$ cat config.mk
export PLATFORM = asap7
export DESIGN_NAME = uart_rx
export DESIGN_NICKNAME = d
export VERILOG_FILES = /design/src/rtl/uart_rx.sv
export SDC_FILE = /design/constraint.sdc
export NUM_CORES = 1
export LEC_CHECK = 0
export BUFFER_PORTS_ARGS = -buffer_cell BUFx2_ASAP7_75t_R
export CELL_PAD_IN_SITES_DETAIL_PLACEMENT = 1
export CELL_PAD_IN_SITES_GLOBAL_PLACEMENT = 1
export CORE_MARGIN = 0.75
export CORE_UTILIZATION = 48
export CORNER = WC
export DETAILED_ROUTE_END_ITERATION = 8
export GPL_TIMING_DRIVEN = 0
export HOLD_SLACK_MARGIN = 6.0
export PLACE_DENSITY_LB_ADDON = 0.1
export SKIP_LAST_GASP = 1
export SLEW_MARGIN = 20
export SYNTH_ARGS = -nofsm -noshare
export SYNTH_HDL_FRONTEND = slang
export SYNTH_SLANG_ARGS = --single-unit
$ cat constraint.sdc
# times in ps, capacitances in fF
create_clock -name clk -period 625 [get_ports clk]
set_input_delay 62.5 -clock clk [delete_from_list [all_inputs] [get_ports clk]]
set_output_delay 62.5 -clock clk [all_outputs]
set_load 5 [all_outputs]
$ cat src/rtl/uart_rx.sv
// 8N1 UART receiver: 2-flop input synchroniser, start-bit validation at mid-bit,
// LSB-first centre sampling, stop-bit check with break hold-off.
module uart_rx #(
  parameter int CLK_FREQ  = 25_000_000,
  parameter int BAUD_RATE = 9600
) (
  input  logic       clk,
  input  logic       rst,
  input  logic       rx,
  output logic [7:0] rx_data,
  output logic       rx_valid,
  output logic       rx_busy,
  output logic       frame_err
);

  localparam int          CLKS_PER_BIT = CLK_FREQ / BAUD_RATE;
  localparam int          HALF_BIT     = CLKS_PER_BIT / 2;
  localparam logic [15:0] BIT_LAST     = 16'(CLKS_PER_BIT - 1);
  localparam logic [15:0] HALF_LAST    = 16'(HALF_BIT - 1);

  typedef enum logic [2:0] {
    IDLE,
    START,
    DATA,
    STOP,
    BREAK
  } state_t;

  state_t      state_q;
  logic        sync1_q;
  logic        sync2_q;
  logic [15:0] clk_count_q;
  logic [2:0]  bit_index_q;
  logic [7:0]  shift_q;
  logic [7:0]  rx_data_q;
  logic        rx_valid_q;
  logic        rx_busy_q;
  logic        frame_err_q;

  logic rx_s;
  assign rx_s = sync2_q;

  always_ff @(posedge clk) begin
    if (rst) begin
      state_q     <= IDLE;
      sync1_q     <= 1'b1;
      sync2_q     <= 1'b1;
      clk_count_q <= '0;
      bit_index_q <= '0;
      shift_q     <= '0;
      rx_data_q   <= '0;
      rx_valid_q  <= 1'b0;
      rx_busy_q   <= 1'b0;
      frame_err_q <= 1'b0;
    end else begin
      sync1_q     <= rx;
      sync2_q     <= sync1_q;
      rx_valid_q  <= 1'b0;
      frame_err_q <= 1'b0;

      // rx_busy_q is updated alongside every state transition so it tracks state_q exactly
      unique case (state_q)
        IDLE: begin
          rx_busy_q <= 1'b0;
          if (!rx_s) begin
            clk_count_q <= '0;
            state_q     <= START;
            rx_busy_q   <= 1'b1;
          end
        end

        START: begin
          if (clk_count_q == HALF_LAST) begin
            if (!rx_s) begin
              clk_count_q <= '0;
              bit_index_q <= '0;
              state_q     <= DATA;
            end else begin
              state_q   <= IDLE;
              rx_busy_q <= 1'b0;
            end
          end else begin
            clk_count_q <= clk_count_q + 16'd1;
          end
        end

        DATA: begin
          if (clk_count_q == BIT_LAST) begin
            clk_count_q          <= '0;
            shift_q[bit_index_q] <= rx_s;
            if (bit_index_q == 3'd7) begin
              state_q <= STOP;
            end else begin
              bit_index_q <= bit_index_q + 3'd1;
            end
          end else begin
            clk_count_q <= clk_count_q + 16'd1;
          end
        end

        STOP: begin
          if (clk_count_q == BIT_LAST) begin
            clk_count_q <= '0;
            if (rx_s) begin
              rx_data_q  <= shift_q;
              rx_valid_q <= 1'b1;
              state_q    <= IDLE;
              rx_busy_q  <= 1'b0;
            end else begin
              frame_err_q <= 1'b1;
              state_q     <= BREAK;
            end
          end else begin
            clk_count_q <= clk_count_q + 16'd1;
          end
        end

        BREAK: begin
          // A held-low line must return high before another start bit is honoured
          if (rx_s) begin
            state_q   <= IDLE;
            rx_busy_q <= 1'b0;
          end
        end

        default: begin
          state_q   <= IDLE;
          rx_busy_q <= 1'b0;
        end
      endcase
    end
  end

  assign rx_data   = rx_data_q;
  assign rx_valid  = rx_valid_q;
  assign rx_busy   = rx_busy_q;
  assign frame_err = frame_err_q;

endmodule

# ---- Word level (Yosys, flattened, before mapping)
# Cells that the tools add are included.
dict set report word_totals {
  wordCells 70
  out_inout_bits 11
  register_bits 43
}
dict set report classes {
  n_eq_ne 15
  addsub 2
  n_reduce_logical 11
  bitwise_logic 3
  n_mux 27
  order_cmp 2
}
# cell n
set ops {}
lappend ops {{16-bit two-way mux} 3}
lappend ops {{16-bit one-hot mux with 3 select lines} 1}
lappend ops {{3-bit two-way mux} 11}
lappend ops {{16-bit by 1-bit adder with 16-bit output (second input constant)} 1}
lappend ops {{16-bit by 11-bit == test with 1-bit output (second input constant)} 1}
lappend ops {{16-bit by 12-bit == test with 1-bit output (second input constant)} 1}
lappend ops {{2-bit != test (second input constant)} 8}
lappend ops {{3-bit one-hot mux with 5 select lines} 1}
lappend ops {{8-bit bitwise mux} 1}
lappend ops {{3-bit by 2-bit == test with 1-bit output (second input constant)} 2}
lappend ops {{3-bit == test (second input constant)} 2}
lappend ops {{1-bit two-way mux} 6}
lappend ops {{3-bit one-hot mux with 2 select lines} 1}
lappend ops {{3-bit AND reduction} 2}
lappend ops {{6-bit AND reduction} 1}
lappend ops {{1-bit one-hot mux with 5 select lines} 1}
lappend ops {{5-bit AND reduction} 1}
lappend ops {{3-bit by 4-bit less-than comparator with 1-bit output (second input constant)} 1}
lappend ops {{3-bit by 1-bit adder with 3-bit output (second input constant)} 1}
lappend ops {{1-bit demux with 3-bit select} 1}
lappend ops {{3-bit by 1-bit == test with 1-bit output (second input constant)} 1}
lappend ops {{3-bit by 1-bit >= comparator with 1-bit output (second input constant)} 1}
lappend ops {{3-bit logical NOT} 1}
lappend ops {{1-bit inverter} 3}
lappend ops {{other kinds (7)} 7}

# ---- Logic depth before layout (Yosys ltp)
# Gate-level depths: netlist of run 1.
dict set report logic_depth {
  ltp_word 5
  mapped_depth 10
}

# ---- Least setup slack after synthesis of run 1
# No wires, ideal clock.
dict set report synth_path {
  path_type {reg2reg}
  from {register clk_count_q[3]}
  to {register rx_data_q[1], in the netlist rx_data[1]}
  path_stages_with_launch 11
  path_buffers 4
  required_time_ps 598.2
  arrival_time_ps 436.3
  period_less_slack_ps 463.1
  slack_ps 161.9
  cell_sequence {DFFHQNx1 > BUFx4f > NOR2x1 > AND5x2 > NAND3x2 > OR4x1 > BUFx6f > BUFx12f > NAND2x1 > OA211x2 > BUFx6f}
}
dict set report synth_between {
  elab_chain_cells 2
}
# element line
set synth_rtl {}
lappend synth_rtl {{from (decl)} 32} ;# logic [15:0] clk_count_q;
lappend synth_rtl {{from (signal assigned)} 83} ;# clk_count_q <= clk_count_q + 16'd1;
lappend synth_rtl {{from (signal assigned)} 97} ;# clk_count_q <= clk_count_q + 16'd1;
lappend synth_rtl {{from (signal assigned)} 114} ;# clk_count_q <= clk_count_q + 16'd1;
lappend synth_rtl {{16-bit by 12-bit == test with 1-bit output} 102} ;# if (clk_count_q == BIT_LAST) begin
lappend synth_rtl {{3-bit AND reduction (no line)} n/a}
lappend synth_rtl {{to (signal assigned)} 105} ;# rx_data_q <= shift_q;
lappend synth_rtl {{to (decl)} 35} ;# logic [7:0] rx_data_q;
# No other way between the ends.
# A chain may end at the register's enable or synchronous reset.

# ---- Worst setup path in the final report of run 1
dict set report layout_path {
  from {register clk_count_q[9]}
  to {register rx_data_q[1], in the netlist rx_data[1]}
}
# Same word-level chain as after synthesis.

==> reports/metrics.yaml, run 1 <==
instances_no_fill: 382
htree_num_levels: 2
critPathSlowestCell: "DFFHQNx1"
p_leak_uw: 0.579
use_m4_pct: 2.06
io_pins: 14
gp_congestion: 0.547
startpoint_type: "register"
synthFlopType: "DFFHQNx1"
clk_root_buffer_cell: "BUFx2"
grt-busiest-layer: "M3"
m2_usage_pct: 17.9
initial_core_util_pct: 50.2
status: "finished clean"
period_share_pct: 81.6
drt_pre_antenna_iters: 2
die-area_sq_um: 104
synth_seq_cells: 43
cts_tree: "built"
holdCritStartpoint: "rx"
yosys_warnings: 1
skew_ps: 8.68
cp_num_buf_inv: 4
netlist_instances: 298
max_slew_margin_pct: 64.3
crit_path_frequent_cell: "BUFx6f"
netlist_area_sq_um: 36.3
fp-row-count: 31
rsz0062_at_grt: "false"
postSynthAreaPerCell_sq_um: 0.122
synth_compound_area_share_pct: 22.7
crit_chain: "INVx1 -> AND5x2 -> NAND3x2 -> OR4x1 -> BUFx6f -> BUFx12f -> NAND2x1 -> OA211x2 -> BUFx6f"
worstHoldPathType: "in -> reg"
num-nets-final: 322
grt_pass1_vias: 2471
die_h_um: 10.2
syn_nets: 301
synth_xor_xnor_area_share_pct: 0.442
dpl_cell_area_sq_um: 39.0
yosys-top-cells-area: "DFFHQNx1 35%, AO21x1 6.5%, INVx1 5.5%"
final_area_sq_um: 39.9
power_uw: 110
wire_per_inst_um: 1.71
yosys.area_share.simple_pct: 28.0
io_buffer_count: 12
gr-usage-m3_pct: 18.5
critPathMaxStageDelay_ps: 114
vias: 2504
clock_sinks: 43
crit_fanout: 10
grt_pass1_wl_um: 1100
grt_usage_pct: 8.35
cp.arrival_ps: 577
grt_max_degree: 14
startpoint: "clk_count_q[9]"
critPathCaptureType: "register"
finalSetupViolCount: 0
clk_latency_ps: 83
ir_worst_vdd_mv: 0.726
synth_comb_area_leader: "simple AND/OR/NAND/NOR gates"
drc: 0
max_cap_violations: 0
die_w_um: 10.2
yosysTopAreaCell: "DFFHQNx1"
layout_commonest_cell: "INVx1"
worstSetupPathType: "reg -> reg"
core_sq_um: 72.3
tns_ps: 0
layout_setup_ws_ps: 115
async_flop_share_pct: 0
wl_um: 652
cts_inserted_buffers: 5
place_hpwl_um: 482
fmax_ghz: 1.96
fin_crit_ps: 510
grt-ovfl-total: 0
area_growth_pct: 9.88
maxSlewViolCount: 0
synth_cell_type_count: 33
hold_viol: 0
layout_common_cells: "46 x INVx1, 43 x DFFHQNx1, 35 x BUFx2"
dp.cells: 372
yosysSeqAreaShare_pct: 34.5
cp_top_family: "simple AND/OR/NAND/NOR gates"
synth_top_area_share_pct: 34.5
cts_max_path_buffers: 2
max_slew.worst_pin.slew_ps: 114
ant_nets: 0
drive_above_1_share_pct: 33.8
insertedDiodeCount: 0
synthAdderAreaFrac_pct: 0
rr_startpoint: "clk_count_q[9]"
vias_per_cell: 6.55
first_iter_violations: 25
dp_slack_ps: 130
p_per_area_nw_per_um2: 2750
worstPathRequired_ps: 691
clk_transition_reported_paths_ps: 64
[routing by layer]
metal	routed length (um)	share of wire, %
M2	273	42
M6	0	0
M3	344	53
M5	9	1.4
M7	0	0
M4	25	3.8
[cell usage after synthesis (2+ instances only)]
cell type,number
INVx1,46
DFFHQNx1,43
AO21x1,27
NAND2x1,20
NOR2x1,18
OA21x2,18
BUFx2,16
OA211x2,14
AND3x1,12
AND4x1,12
AND2x2,10
BUFx6f,10
OR2x2,7
OR3x1,6
OR4x1,6
AND5x1,5
AOI211x1,4
AOI21x1,4
AO22x1,3
AO31x2,2
BUFx3,2
NAND3x1,2
[power breakdown]
part	switching (uW)	total, uW	internal [uW]
logic	4.59	8.66	3.61
registers	0.298	64.5	64.1
clock network	21.9	36.4	14.6
[cell type report]
type	count	area, sq um
buffer	30	3.18
clock buffer	7	0.685
clock inverter	1	0.0729
fill	565	32.4
inverter	46	2.01
multi-input combinational	179	18.6
sequential	43	12.5
tap	62	1.81
timing repair buffer	14	1.02
[what timing repair did]
item | in CTS | in global routing
hold buffers | 1 | 1
hold endpoints to repair | 1 | 1
gates resized for setup | 0 | 0
setup buffers | 0 | 0
[cells by family (layout without fill, tap and decap cells)]
logic type	count (synthesis)	after routing
AO/OA/AOI/OAI	75	75
XOR/XNOR	1	1
buffers and inverters	76	98
flip-flops	43	43
AND/OR/NAND/NOR	103	103
[sequential cells by signal (all words and copies together) (netlist names)]
signal / flops
rx_busy: 1
bit_index_q: 3
frame_err: 1
clk_count_q: 16
rx_s: 1
rx_data: 8
state_q: 3
rx_valid: 1
shift_q: 8
sync1_q: 1
[final timing paths]
kind	depth (start not counted)	to	slack, ps
worst max-delay path	9	rx_data[1]	115
worst min-delay path	3	sync1_q	30
worst max register to register	9	rx_data[1]	115
worst min register to register	1	rx_s	68
[through the flow]
| stage | hold WS, ps | util [%] |
|---|---|---|
| global placement | 68.1 | 53.9 |
| global route | 23.8 | 55.2 |
| CTS | 7.61 | 55.1 |
| detailed placement | 69.5 | 53.9 |
| finish | 29.7 | 55.2 |
| floorplan | 67.4 | - |
[worst register-to-register path, delay by kind of cell, from the launching register on]
family                 cells  stage delay (ps)
AOI/OAI and AO/OA          1               43
and+or+nand+nor            4              186
DFF                        1              114
buffers and inverters      4              152
(Power assumes the default switching activity.)
==> run 2, diff against run 1 <==
--- a/config.mk
+++ b/config.mk
@@ -5,6 +5,7 @@
 export SDC_FILE = /design/constraint.sdc
 export NUM_CORES = 1
 export LEC_CHECK = 0
+export ABC_AREA = 1
 export BUFFER_PORTS_ARGS = -buffer_cell BUFx2_ASAP7_75t_R
 export CELL_PAD_IN_SITES_DETAIL_PLACEMENT = 1
 export CELL_PAD_IN_SITES_GLOBAL_PLACEMENT = 1
==> constraint.sdc (replaced) <==
# times in ps, capacitances in fF
create_clock -name clk -period 470 [get_ports clk]
set_input_delay 47 -clock clk [delete_from_list [all_inputs] [get_ports clk]]
set_output_delay 47 -clock clk [all_outputs]
set_load 5 [all_outputs]
==> run 2 against run 1 <==
Synthesized cell count grew 16%. Clock skew grew 0.22 ps. Synthesized area grew 11%. Clock-buffer cell count is the same. Sequential share of layout area shrank 3.6 points. Register-to-register slack lost 99 ps. Sequential cell count is the same. Utilization grew 0.16 points. Sequential power grew 33%. Final cell count grew 17%. Hold slack lost 14 ps. Design area grew 13%.
==> reports/metrics.yaml, run 2 <==
fin_crit_ps: 455  # -55.7 ps
netlist_area_sq_um: 40.3  # +11%
first_iter_violations: 22  # -12%
dp_slack_ps: -6.95  # -137 ps
yosys_warnings: 1  # unchanged
p_per_area_nw_per_um2: 3300  # +20%
fp-row-count: 33  # +6.5%
vias_per_cell: 6.11  # -6.8%
crit_fanout: 10  # unchanged
tns_ps: 0  # unchanged
grt_pass1_vias: 2625  # +6.2%
postSynthAreaPerCell_sq_um: 0.116  # -4.5%
layout_commonest_cell: "NAND2x1"
comb_power_share_pct: 9.5  # +1.6 points
io_pins: 14  # unchanged
hold_viol: 0  # unchanged
insertedDiodeCount: 0  # unchanged
nFillCells: 640  # +13%
clock_sinks: 43  # unchanged
power_switching_uw: 38.5  # +44%
htree_num_levels: 2  # unchanged
seqPwrFrac_pct: 57.9  # -1.0 points
syn_nets: 349  # +16%
yosysSeqAreaShare_pct: 31.1  # -3.4 points
ir_worst_vdd_mv: 1.14  # +57%
drc: 0  # unchanged
clk_transition_reported_paths_ps: 64  # about the same
die_w_um: 10.7  # +4.5%
worstPathRequired_ps: 531  # -161 ps
critPathCaptureType: "register"
largest_reg_flops: 16  # unchanged
max_cap_violations: 0  # unchanged
postLayoutCoreUtil_pct: 55.3  # +0.16 points
synth_top_area_share_pct: 31.1  # -3.4 points
skew_ps: 8.90  # +0.222 ps
grt-ovfl-total: 0  # unchanged
num-nets-final: 382  # +19%
cp.arrival_ps: 516  # -61 ps
grt_usage_pct: 8.26  # -0.086 points
gp_congestion: 0.540  # -1.3%
synth_seq_cells: 43  # unchanged
cts_max_path_buffers: 2  # unchanged
wl_um: 727  # +12%
worstSetupPathType: "reg -> reg"
cts_inserted_buffers: 5  # unchanged
wire_per_inst_um: 1.63  # -4.5%
vias: 2724  # +8.8%
cts_tree: "built"
period_share_pct: 96.7  # +15 points
worstHoldPathType: "in -> reg"
synth_most_common_cell: "NAND2x1"
die-area_sq_um: 114  # +9.2%
finalSetupViolCount: 0  # unchanged
maxSlewViolCount: 0  # unchanged
dpl_cell_area_sq_um: 43.1  # +11%
synth_cell_type_count: 23  # -30%
clk_root_buffer_cell: "BUFx2"
ant_nets: 0  # unchanged
yosysTopAreaCell: "DFFHQNx1"
startpoint_type: "register"
clk_latency_ps: 83  # about the same
layout_setup_ws_ps: 15.4  # -99.3 ps
power_frac_clock_pct: 32.6  # -0.6 points
final_area_sq_um: 45.0  # +13%
intPower_uw: 109  # +33%
fmax_ghz: 2.20  # +12%
swShare_pct: 26.0  # +1.6 points
layout_common_cells: "58 x NAND2x1, 52 x INVx1, 43 x DFFHQNx1"
p_leak_uw: 0.556  # -3.9%
yosys-top-cells-area: "DFFHQNx1 31%, NAND2x1 13%, AOI21x1 11%"
drive_above_1_share_pct: 24.2  # -9.5 points
status: "finished clean"
die_h_um: 10.7  # +4.5%
drt_pre_antenna_iters: 2  # unchanged
synth_top_cells_by_count: "59 x NAND2x1, 52 x INVx1, 43 x DFFHQNx1"
place_hpwl_um: 547  # +14%
netlist_instances: 346  # +16%
rsz0062_at_grt: "true"
synthFlopType: "DFFHQNx1"
initial_core_util_pct: 49.5  # -0.69 points
max_slew_margin_pct: 48.0  # -16 points
timing.hold.ws_ps: 15.6  # -14.1 ps
area_growth_pct: 11.7
core_sq_um: 81.3  # +12%
max_slew.worst_pin.slew_ps: 166  # +52.0 ps
largest_register: "clk_count_q"
grt_pass1_wl_um: 1190  # +8.1%
grt_max_degree: 14  # unchanged
io_buffer_count: 13  # +1
async_flop_share_pct: 0  # unchanged
[run 2: changes by cell type after synthesis, sizes merged, moves of 6 or more]
cell,delta
OR2,-6
NAND3,+8
BUF,-19
AOI21,+33
NAND2,+43
AND4,-12
NOR2,+14
AO21,-15
INV,+14
OR4,-6
AND5,-6
OAI21,+26
OA211,-14
[run 2: final cells by class]
| type | instances | area, sq um | area share [%] |
|---|---|---|---|
| Multi-Input combinational cell | 232 | 24.1 | 53.5 |
| Sequential cell | 43 | 12.5 | 27.9 |
| Inverter | 60 | 2.74 | 6.09 |
| Timing Repair Buffer | 26 | 1.95 | 4.34 |
| Tap cell | 66 | 1.92 | 4.28 |
| Buffer | 11 | 1.01 | 2.24 |
| Clock buffer | 7 | 0.685 | 1.52 |
| Clock inverter | 1 | 0.0729 | 0.162 |
[run 2: layer usage]
layer / GRT usage [%] / vias to the layer above / share of wire, % / wire [um]
M1: - / 1154 / - / -
M2: 19.3 / 1502 / 45 / 324
M3: 17.2 / 57 / 50 / 360
M4: 1.77 / 11 / 4.5 / 33
M5: 1.62 / 0 / 1.2 / 9
M6: 0 / 0 / 0 / 0
M7: 0 / - / 0 / 0
[run 2: power by group through the flow]
stage / Combinational (uW) / Clock (uW) / Sequential (uW)
after detailed placement: 13.4 / 0 / 89.6
after global placement: 13.3 / 0 / 89.6
after CTS: 13.9 / 49.2 / 85.9
final: 14.1 / 48.3 / 85.8
after global routing: 14.8 / 51.7 / 85.9
after floorplan: 11.4 / 0 / 89.5
[run 2: kinds of logic (layout without fill, tap and decap cells)]
family          Yosys count  in the layout  synth area share [%]
compound gates           92             92                  25.5
buf+inv                  71            105                  9.24
simple gates            137            137                  33.0
flops                    43             43                  31.1
xor+xnor                  3              3                  1.20
[run 2: worst paths after layout]
kind | start | endpoint | slack, ps | depth (start not counted)
worst max-delay path | clk_count_q[4] | clk_count_q[1] | 15 | 9
worst min-delay path | rx | sync1_q | 16 | 3
worst max register to register | clk_count_q[4] | clk_count_q[1] | 15 | 9
worst min register to register | sync1_q | rx_s | 60 | 1
[run 2: through the flow]
stage | total power, uW | std cells
final | 148 | 446
after global routing | 153 | 446
after CTS | 149 | 436
after detailed placement | 103 | 425
after global placement | 103 | 425
after floorplan | 101 | 346
[run 2: critical path, cell delays in order, from the launching register on]
cell,delay [ps]
DFFHQNx1,118
INVx2,36
NAND2x1,21
NOR2x1,21
NAND2x1,24
OA21x2,45
OAI21x1,58
BUFx4f,66
NAND2x1,22
AOI21x1,20
[run 2: what timing repair did]
| action | 4_1_cts | 5_1_grt |
|---|---|---|
| hold buffers | 1 | 0 |
| pin swaps | 1 | 1 |
| resized for setup | 0 | 2 |
| setup endpoints to repair | 11 | 12 |
| setup buffers | 2 | 10 |
| hold endpoints to repair | 1 | 0 |
| cloned | 0 | 0 |
